File: src/rtl/mem_instr_sequencer.sv
// Sequencer for memory-class instructions: decodes one opcode, fetches its immediate
// operand over req/ack, then performs a register write, memory store or memory load.
module mem_instr_sequencer #(
  parameter int                    DATA_W   = 8,
  parameter int                    OPCODE_W = 8,
  parameter int                    NUM_REGS = 4,
  parameter logic [OPCODE_W-1:0]   MVI_BASE = 8'h10,
  parameter logic [OPCODE_W-1:0]   STA_BASE = 8'h20,
  parameter logic [OPCODE_W-1:0]   LDA_BASE = 8'h30,
  parameter int                    TIMEOUT  = 16,
  localparam int                   SEL_W    = $clog2(NUM_REGS)
) (
  input  logic                clk,
  input  logic                rst_n,
  input  logic                instr_valid,
  output logic                instr_ready,
  input  logic [OPCODE_W-1:0] opcode,
  output logic                op_req,
  input  logic                op_ack,
  input  logic [DATA_W-1:0]   op_data,
  output logic [DATA_W-1:0]   mem_addr,
  output logic                mem_wr_req,
  output logic                mem_rd_req,
  input  logic                mem_ack,
  input  logic [DATA_W-1:0]   mem_rdata,
  output logic [SEL_W-1:0]    bank_out_sel,
  output logic [NUM_REGS-1:0] dest_reg_wr,
  output logic [DATA_W-1:0]   dest_data,
  output logic                busy,
  output logic                done,
  output logic                err
);

  localparam int CNT_W = $clog2(TIMEOUT + 2);
  localparam logic [CNT_W-1:0] TMO_LAST = CNT_W'((TIMEOUT > 0) ? TIMEOUT - 1 : 0);

  typedef enum logic [2:0] {
    S_IDLE, S_FETCH, S_WRITE, S_STORE, S_LOAD, S_DONE, S_ERR
  } state_t;

  typedef enum logic [1:0] {G_MVI, G_STA, G_LDA, G_ILL} group_t;

  state_t             state_reg, state_next;
  group_t             group_reg, dec_group;
  logic [SEL_W-1:0]   idx_reg;
  logic [DATA_W-1:0]  mem_addr_reg, dest_data_reg;
  logic [SEL_W-1:0]   bank_sel_reg;
  logic [CNT_W-1:0]   tmo_cnt_reg;
  logic               waiting, wait_ack, tmo_hit, accept;

  // Group bases are NUM_REGS-aligned, so range membership reduces to matching the upper bits.
  always_comb begin
    dec_group = G_ILL;
    if (opcode[OPCODE_W-1:SEL_W] == MVI_BASE[OPCODE_W-1:SEL_W])
      dec_group = G_MVI;
    else if (opcode[OPCODE_W-1:SEL_W] == STA_BASE[OPCODE_W-1:SEL_W])
      dec_group = G_STA;
    else if (opcode[OPCODE_W-1:SEL_W] == LDA_BASE[OPCODE_W-1:SEL_W])
      dec_group = G_LDA;
  end

  assign accept  = (state_reg == S_IDLE) && instr_valid;
  assign tmo_hit = (TIMEOUT > 0) && (tmo_cnt_reg == TMO_LAST);

  always_ff @(posedge clk or negedge rst_n) begin
    if (!rst_n) state_reg <= S_IDLE;
    else        state_reg <= state_next;
  end

  always_comb begin
    state_next = state_reg;
    waiting    = 1'b0;
    wait_ack   = 1'b0;
    case (state_reg)
      S_IDLE:
        if (instr_valid) state_next = (dec_group == G_ILL) ? S_ERR : S_FETCH;
      S_FETCH: begin
        waiting  = 1'b1;
        wait_ack = op_ack;
        if (op_ack) begin
          case (group_reg)
            G_MVI:   state_next = S_WRITE;
            G_STA:   state_next = S_STORE;
            default: state_next = S_LOAD;
          endcase
        end else if (tmo_hit) begin
          state_next = S_ERR;
        end
      end
      S_STORE: begin
        waiting  = 1'b1;
        wait_ack = mem_ack;
        if (mem_ack)      state_next = S_DONE;
        else if (tmo_hit) state_next = S_ERR;
      end
      S_LOAD: begin
        waiting  = 1'b1;
        wait_ack = mem_ack;
        if (mem_ack)      state_next = S_WRITE;
        else if (tmo_hit) state_next = S_ERR;
      end
      S_WRITE: state_next = S_DONE;
      S_DONE:  state_next = S_IDLE;
      S_ERR:   state_next = S_IDLE;
      default: state_next = S_IDLE;
    endcase
  end

  // Wait counter restarts on every state change so each handshake gets a full budget.
  always_ff @(posedge clk or negedge rst_n) begin
    if (!rst_n)
      tmo_cnt_reg <= '0;
    else if (state_next != state_reg)
      tmo_cnt_reg <= '0;
    else if (waiting && !wait_ack && (TIMEOUT > 0))
      tmo_cnt_reg <= tmo_cnt_reg + 1'b1;
  end

  always_ff @(posedge clk or negedge rst_n) begin
    if (!rst_n) begin
      group_reg     <= G_ILL;
      idx_reg       <= '0;
      mem_addr_reg  <= '0;
      dest_data_reg <= '0;
      bank_sel_reg  <= '0;
    end else begin
      if (accept) begin
        group_reg <= dec_group;
        idx_reg   <= opcode[SEL_W-1:0];
      end
      if ((state_reg == S_FETCH) && op_ack) begin
        if (group_reg == G_MVI) dest_data_reg <= op_data;
        else                    mem_addr_reg  <= op_data;
        if (group_reg == G_STA) bank_sel_reg  <= idx_reg;
      end
      if ((state_reg == S_LOAD) && mem_ack)
        dest_data_reg <= mem_rdata;
    end
  end

  // Each strobe bit decodes its own index, so at most one can be high.
  generate
    for (genvar gi = 0; gi < NUM_REGS; gi++) begin : g_wr
      assign dest_reg_wr[gi] = (state_reg == S_WRITE) && (idx_reg == SEL_W'(gi));
    end
  endgenerate

  assign instr_ready  = (state_reg == S_IDLE);
  assign busy         = (state_reg != S_IDLE);
  assign op_req       = (state_reg == S_FETCH);
  assign mem_wr_req   = (state_reg == S_STORE);
  assign mem_rd_req   = (state_reg == S_LOAD);
  assign done         = (state_reg == S_DONE) || (state_reg == S_ERR);
  assign err          = (state_reg == S_ERR);
  assign mem_addr     = mem_addr_reg;
  assign dest_data    = dest_data_reg;
  assign bank_out_sel = bank_sel_reg;

endmodule

File: config.mk
export PLATFORM = asap7
export DESIGN_NAME = mem_instr_sequencer
export DESIGN_NICKNAME = d
export VERILOG_FILES = /design/src/rtl/mem_instr_sequencer.sv
export SDC_FILE = /design/constraint.sdc
export NUM_CORES = 1
export LEC_CHECK = 0
export ABC_CLOCK_PERIOD_IN_PS = 235
export BUFFER_PORTS_ARGS = -buffer_cell BUFx2_ASAP7_75t_R
export CAP_MARGIN = 10
export CORE_MARGIN = 1.5
export CORE_UTILIZATION = 49
export CORNER = BC
export CTS_BUF_LIST = BUFx8_ASAP7_75t_R
export DETAILED_ROUTE_END_ITERATION = 10
export PLACE_DENSITY = 0.78
export REMOVE_ABC_BUFFERS = 1
export SLEW_MARGIN = 20
export SYNTH_ARGS = -nofsm -noshare
export SYNTH_HDL_FRONTEND = slang
export SYNTH_SLANG_ARGS = --single-unit
File: constraint.sdc
# times in ps, capacitances in fF
create_clock -name clk -period 235 [get_ports clk]
set_input_delay 47 -clock clk [delete_from_list [all_inputs] [get_ports clk]]
set_output_delay 47 -clock clk [all_outputs]
set_load 0.5 [all_outputs]
; Yosys cells after proc, flatten, opt, wreduce, memory -nomap -nowiden
; Cells that the tools add are included.
[totals]
ff_bits = 30
latch_bits = 0
mem_bits_rw = 0
mem_bits_ro = 0
input_bits = 29
wordCells = 65
n_memories = 0
[classes]
addsub = 1
multipliers = 0
div_mod_pow = 0
magnitude_cmp = 0
eq_ne = 16
n_shift = 0
mux = 18
bitwise = 1
reduce_logical = 22
[ops]
columns = cell, count
row1 = $mux W8, 3
row2 = $mux W3, 6
row3 = $pmux W3 S5, 1
row4 = $eq A6 B4 Y1 const B, 2
row5 = $mux W5, 2
row6 = $eq A3 B3 Y1 const B, 3
row7 = $logic_and A1 B1 Y1, 8
row8 = $eq A2 B2 Y1 const B, 3
row9 = $eq A3 B2 Y1 const B, 2
row10 = $eq A6 B3 Y1 const B, 1
row11 = $pmux W3 S2, 1
row12 = $reduce_and A2 Y1, 3
row13 = $reduce_bool A2 Y1, 3
row14 = $add A5 B1 Y5 const B, 1
row15 = $eq A5 B4 Y1 const B, 1
row16 = $eq A2 B1 Y1 const B, 2
row17 = $logic_not A2 Y1, 2
row18 = $mux W2, 2
row19 = $eq A3 B1 Y1 const B, 1
row20 = $logic_not A3 Y1, 1
row21 = $ne A3 B3 Y1, 1
row22 = $reduce_bool A3 Y1, 1
row23 = $reduce_or A3 Y1, 1
row24 = $mux W1, 2
row25 = other kinds (5), 5

; Depth between registers and ports, before layout
; Gate-level depths: netlist (run 1).
[depth]
ltp_word = 10
mapped_depth = 9
ltp_nobuf = 6

; Worst setup path after synthesis (run 1)
; No wires, ideal clock.
[synth_timing]
kind = reg2reg
startpoint = register tmo_cnt_reg[0]
endpoint = register tmo_cnt_reg[1]
arrival_time_ps = 213.0
setup_slack_ps = 6.8
path_stages_with_launch = 7
n_path_buf = 0
synth_period_minus_slack_ps = 228.2
path_cell_list = DFFASRHQNx1 OR4x2 OR2x2 AO32x1 OR4x2 XNOR2x1 AND5x1
[synth_between]
elab_chain_cells = 6
word_cells_on_any_way = 11
[synth_lines]
columns = element, line_no
row1 = "start, declared", 48  ; logic [CNT_W-1:0] tmo_cnt_reg;
row2 = "start signal, assigned", 116  ; tmo_cnt_reg <= tmo_cnt_reg + 1'b1;
row3 = $eq A5 B4 Y1 *, 63  ; assign tmo_hit = (TIMEOUT > 0) && (tmo_cnt_reg == TMO_LAST);
row4 = $mux W3 *, "86, 94, 100"
row5 = "$mux W3, on equally long branches", "99, 80, 93"
row6 = $pmux W3 S5 *, 74  ; case (state_reg)
row7 = named net state_next[0], 43  ; state_t state_reg, state_next;
row8 = $ne A3 B3 Y1 *, 113  ; else if (state_next != state_reg)
row9 = $mux W5 / $reduce_bool A2 Y1 (equally long branches), -
; Mark *: on every way through the listed nets, which the timed path passes. The rest lies on a longest branch. The select of a mux whose other input is x is not followed.
; A chain may end at the register's enable or synchronous reset.

; Worst setup path in the final report (run 1)
[layout_timing]
startpoint = register state_reg[1]
endpoint = output port dest_reg_wr[2]
[layout_between]
elab_chain_cells = 2
[layout_lines]
columns = element, line_no
row1 = "start, declared", 43
row2 = "start signal, assigned", 67  ; else state_reg <= state_next;
row3 = $eq A3 B2 Y1, 144  ; assign dest_reg_wr[gi] = (state_reg == S_WRITE) && (idx_reg == SEL_W'(gi));
row4 = $logic_and A1 B1 Y1, 144
row5 = "end, declared", 27  ; output logic [NUM_REGS-1:0] dest_reg_wr,
; No other way between the ends.

==> impl_metrics.csv, run 1 <==
group,metric,value,unit
synthesis,syn_avg_cell_area,0.133,um^2
detailed_routing,vias,2108,
global_routing,grt-ovfl-total,0,
global_routing,grt_pass1_vias,1986,
pwr,p_leak,18.4,nW
detailed_routing,routed_via_density,6.16,
clocking,clockBufferDepth,2,
synthesis,synthFlopType,"DFFASRHQNx1",
pwr,irDropWorstVdd,0.00708,V
timing,worst_slack,4.74,ps
timing,grt_setup_unrepaired,"no",
cells_and_area,synthToLayoutAreaGrowth,33.8,%
die,fp.dieH,10.2,um
synthesis,synth_cell_types,33,
timing,min_period,230,ps
clocking,cts_tree,"done",
detailed_routing,drc,0,
die,fp-row-count,26,
critical_path,end_kind,"output port",
cells_and_area,final_common_cell,"BUFx2",
run,max_cap_violations,0,
cells_and_area,drive_above_1_share,40.0,%
global_routing,grt_usage,6.84,%
synthesis,synthesis.area,25.4,um^2
die,num_io_pins,58,
cells_and_area,layout_common_cells,"BUFx2, INVx1, DFFASRHQNx1, TIEHIx1, AND3x1",
pwr,power_density,30000,nW/um^2
timing,worst_pin_slew,104,ps
placed_design,dp_slack,12.6,ps
clocking,cts_hold_buf,0,
synthesis,synth_area_leaders,"DFFASRHQNx1, INVx1, AND3x1, NAND2x1, OA211x2",
die,die-area,104,um^2
cells_and_area,design_area,34.0,um^2
worst_hold_path,hold_class,"in -> async",
detailed_routing,post_drt_wl_per_cell,1.67,um
synthesis,synth_async_sr_flop_share,100,%
cells_and_area,fin_cells,342,
timing,finalCritPeriodShare,98.0,%
die,start_util,50.4,%
global_routing,grt_first_pass_wirelength,910,um
synthesis,seq_area_frac_synth,44.8,%
run_status,outcome,"finished, final reports clean",
timing,maxSlewViolCount,0,
timing,max-slew-margin-rel,67.4,%
synthesis,yosys.area.top_type_share,44.8,%
placed_design,hpwlAfterDp,453,um
detailed_routing,drt_first_iter_violations,54,
cells_and_area,diodes,0,
cells_and_area,layout.nets,318,
synthesis,ys_ff_latch,30,
clocking,cts_resized,0,
critical_path,start_kind,"flip-flop",
timing,tns,0,ps
clocking,cts-root-buf,"BUFx8",
clocking,cts.sinks,30,
clocking,clkSlewWorstSetupHoldPaths,10,ps
placed_design,gp_congestion,0.547,
detailed_routing,wl,570,um
global_routing,grt_max_degree,31,
die,die_w,10.2,um
detailed_routing,drt_pass1_iterations,4,
timing,skew,1.38,ps
critical_path,cp_max_fo,6,
placed_design,placed_cell_area,32.8,um^2
clocking,clk_latency,35,ps
clocking,cts_made_buffers,5,
die,core,50.4,um^2
critical_path,crit_arrival,183,ps
placed_design,port_buffers,57,
critical_path,cp.required,188,ps
timing,finalSetupViolCount,0,
critical_path,setup.worst_path.class,"reg -> out",
synthesis,yosys.area.top_type,"DFFASRHQNx1",
synthesis,yosysWarnings,1,
placed_design,dp.cells,334,
detailed_routing,ant_nets,0,
timing,hold_viol_final,0,
timing,clock.fmax,4.34,GHz
clocking,h-tree-depth,2,
clocking,postCtsSetupBuffers,0,
timing,hold_ws,27.2,ps
synthesis,syn_inst,191,
-- area by class of cell --
cell class,count,area [um^2]
clock inverters,2,0.102
inverters,39,1.75
well taps,52,1.52
clock buffers,6,1.05
multi-input cells,114,11.7
repair buffers,69,5.21
tie cells,30,1.31
fillers,307,16.4
flip-flops and latches,30,11.4
-- per-stage QoR --
| step | utilization (%) | total power [W] |
|---|---|---|
| floorplan | - | 0.000657 |
| global route | 67.4 | 0.00106 |
| detailed placement | 65.1 | 0.000834 |
| CTS | 67.4 | 0.00102 |
| finish | 67.4 | 0.00102 |
| global placement | 65.1 | 0.000829 |
-- power by group --
group | leakage (nW) | internal, W | switching, W | total, W
Combinational | 13.9 | 0.000257 | 0.000226 | 0.000484
Clock | 0.962 | 0.000117 | 0.0000719 | 0.000189
Sequential | 3.45 | 0.000288 | 0.0000576 | 0.000345
Total | 18.4 | 0.000662 | 0.000356 | 0.00102
-- final timing paths --
kind	startpoint	to	slack, ps	cells after the start
min in group clk	op_data[2]	mem_addr[2]$_DFFE_PN0P_	27	2
max	state_reg[1]$_DFF_PN0_	dest_reg_wr[2]	5	4
max reg2reg	tmo_cnt_reg[2]$_DFFE_PN0P_	tmo_cnt_reg[1]$_DFFE_PN0P_	10	6
max in group asynchronous	rst_n	group_reg[0]$_DFFE_PN1P_	158	1
min	rst_n	mem_addr[3]$_DFFE_PN0P_	27	1
min reg2reg	dest_data[4]$_DFFE_PN0P_	dest_data[4]$_DFFE_PN0P_	40	1
-- cells in the mapped netlist (2+ instances only) --
cell	instances
AND2x2	6
AND3x1	18
AND3x2	2
AND4x1	3
AND4x2	2
AND5x1	3
AO21x1	10
AOI21x1	8
BUFx2	3
BUFx3	4
DFFASRHQNx1	30
INVx1	37
NAND2x1	14
NOR2x1	2
OA211x2	9
OA21x2	9
OAI21x1	2
OR2x2	3
OR3x1	8
OR4x1	2
OR4x2	2
XOR2x2	3
-- critical path, cell delays in order, from the launching register on --
cell and delay, ps:
DFFASRHQNx1 56, INVx1 23, AND3x1 33, AND3x1 21, BUFx2 13
-- cell families after synthesis --
group           Yosys count  synth area share, %
other cells               1                0.172
simple gates             68                 25.3
compound gates           41                 17.5
flops                    30                 44.8
xor+xnor                  5                 3.21
buf+inv                  46                 9.13
-- routing by layer --
layer / vias to the layer above / wire [um] / track usage, %
M7: - / 0 / 0
M6: 0 / 0 / 0
M5: 0 / 18 / 2.45
M4: 21 / 77 / 3.69
M3: 144 / 254 / 12.7
M2: 1140 / 219 / 14.8
M1: 803 / - / -
Note: power is estimated with default switching activity, not from simulation.
==> run 2: changes to the inputs <==
--- a/config.mk
+++ b/config.mk
@@ -13,6 +13,7 @@
 export CORNER = BC
 export CTS_BUF_LIST = BUFx8_ASAP7_75t_R
 export DETAILED_ROUTE_END_ITERATION = 10
+export GPL_TIMING_DRIVEN = 0
 export PLACE_DENSITY = 0.78
 export REMOVE_ABC_BUFFERS = 1
 export SLEW_MARGIN = 20
==> impl_metrics.csv, run 2 (same netlist as run 1, synthesis figures left out) <==
group,metric,value,unit
timing,min_period,230,ps
global_routing,grt_pass1_vias,1936,
global_routing,grt_first_pass_wirelength,889,um
worst_hold_path,hold_class,"in -> async",
timing,grt_setup_unrepaired,"yes",
cells_and_area,final_core_util,66.7,%
pwr,p_sw,0.000350,W
cells_and_area,layout_common_cells,"BUFx2, INVx1, DFFASRHQNx1, TIEHIx1, AND3x1",
die,fp-row-count,26,
die,core,50.4,um^2
timing,finalCritPeriodShare,98.0,%
detailed_routing,route.top_layer_used,"M5",
detailed_routing,post_drt_wl_per_cell,1.64,um
placed_design,gp_congestion,0.508,
pwr,internal_power,0.000655,W
detailed_routing,dr_wl_m3,247,um
die,fp.dieH,10.2,um
clocking,cts_made_buffers,5,
run_status,outcome,"finished, final reports clean",
pwr,pwr-share-clk,18.6,%
cells_and_area,fin_cells,337,
clocking,clockBufferDepth,2,
timing,hold_viol_final,0,
detailed_routing,dr_wl_m4,74,um
detailed_routing,drt_pass1_iterations,2,
timing,finalSetupViolCount,0,
cells_and_area,final_common_cell,"BUFx2",
clocking,clkSlewWorstSetupHoldPaths,10,ps
detailed_routing,routed_via_density,6.01,
critical_path,cp_max_fo,6,
placed_design,hpwlAfterDp,429,um
die,die_w,10.2,um
global_routing,grt-ovfl-total,0,
pwr,irDropWorstVdd,0.00643,V
timing,max-slew-margin-rel,67.6,%
critical_path,end_kind,"flip-flop",
cells_and_area,drive_above_1_share,39.3,%
timing,tns,0,ps
timing,worst_slack,4.74,ps
detailed_routing,drc,0,
clocking,h-tree-depth,2,
detailed_routing,ant_nets,0,
detailed_routing,drt_first_iter_violations,52,
cells_and_area,layout.nets,313,
critical_path,setup.worst_path.class,"reg -> reg",
pwr,p_sw_share,34.9,%
clocking,cts.sinks,30,
detailed_routing,vias,2027,
pwr,seq_power_share,33.4,%
timing,maxSlewViolCount,0,
die,start_util,50.4,%
critical_path,start_kind,"flip-flop",
detailed_routing,wl_m2,214,um
cells_and_area,diodes,0,
detailed_routing,wl,553,um
global_routing,grt_usage,6.70,%
timing,clock.fmax,4.34,GHz
timing,worst_pin_slew,104,ps
pwr,comb_power_share,48.1,%
clocking,cts-root-buf,"BUFx8",
die,num_io_pins,58,
global_routing,grt_max_degree,31,
pwr,p_leak,17.9,nW
cells_and_area,nFillCells,308,
critical_path,crit_arrival,251,ps
die,die-area,104,um^2
clocking,clk_latency,35,ps
clocking,cts_tree,"done",
run,max_cap_violations,0,
placed_design,port_buffers,57,
timing,skew,1.43,ps
placed_design,dp.cells,322,
pwr,power,0.00101,W
critical_path,cp.required,256,ps
cells_and_area,synthToLayoutAreaGrowth,32.3,%
pwr,power_density,29900,nW/um^2
placed_design,dp_slack,-17.4,ps
-- run 2: changes by cell type in the layout (fill, tap and decap cells not counted) --
| cell | change |
|---|---|
| BUFx6f | +1 |
| AND3x2 | +1 |
| BUFx3 | -6 |
| AND3x1 | -1 |
-- run 2: final timing paths --
path | from | end | slack [ps] | cells after the start
setup / recovery | state_reg[2]$_DFF_PN0_ | tmo_cnt_reg[3]$_DFFE_PN0P_ | 5 | 6
hold / removal | rst_n | mem_addr[1]$_DFFE_PN0P_ | 27 | 1
setup reg to reg | state_reg[2]$_DFF_PN0_ | tmo_cnt_reg[3]$_DFFE_PN0P_ | 5 | 6
hold reg to reg | dest_data[0]$_DFFE_PN0P_ | dest_data[0]$_DFFE_PN0P_ | 39 | 1
max in group asynchronous | rst_n | group_reg[0]$_DFFE_PN1P_ | 160 | 1
min in group clk | op_data[2] | mem_addr[2]$_DFFE_PN0P_ | 28 | 2
-- run 2: final cells by class --
class                   instances  area, um^2  area share [%]
flip-flops and latches         30        11.4            33.8
repair buffers                 64        4.83            14.4
well taps                      52        1.52            4.51
clock inverters                 2       0.102           0.304
clock buffers                   6        1.05            3.12
multi-input cells             114        11.7            34.8
tie cells                      30        1.31            3.90
inverters                      39        1.75            5.21
-- run 2: through the flow --
| stage | cell area [um^2] | hold slack (ps) |
|---|---|---|
| finish | 33.6 | 26.8 |
| global route | 33.6 | 27.3 |
| CTS | 33.5 | 27.6 |
| detailed placement | 31.8 | 39.4 |
| global placement | 31.8 | 39.0 |
| floorplan | 26.1 | 21.2 |
-- run 2: timing repair --
| item | CTS | global route |
|---|---|---|
| setup endpoints to repair | 10 | 4 |
| setup buffers | 6 | 1 |
| gates resized for setup | 1 | 0 |
| hold buffers | 0 | 0 |
| pin swaps | 0 | 1 |
-- run 2: worst max-delay path, cell delays in order (launching register included) --
cell         delay, ps
DFFASRHQNx1         50
INVx3               12
AND3x1              29
AOI211x1            37
OR4x1               37
XOR2x2              27
AND4x2              23
-- run 2: per-layer routing --
layer	vias up	GRT usage, %
M1	793	-
M2	1076	14.6
M4	22	3.61
M6	0	0
M3	136	12.6
M7	-	0
M5	0	2.03
-- run 2: power by group through the flow --
| stage | clock, W | sequential, W | combinational [W] |
|---|---|---|---|
| 6_report | 0.000187 | 0.000335 | 0.000483 |
| 5_1_grt | 0.000195 | 0.000339 | 0.000510 |
| 4_1_cts | 0.000189 | 0.000335 | 0.000487 |
| 3_5_place_dp | 0 | 0.000359 | 0.000439 |
| 3_3_place_gp | 0 | 0.000358 | 0.000435 |
| 2_1_floorplan | 0 | 0.000352 | 0.000306 |
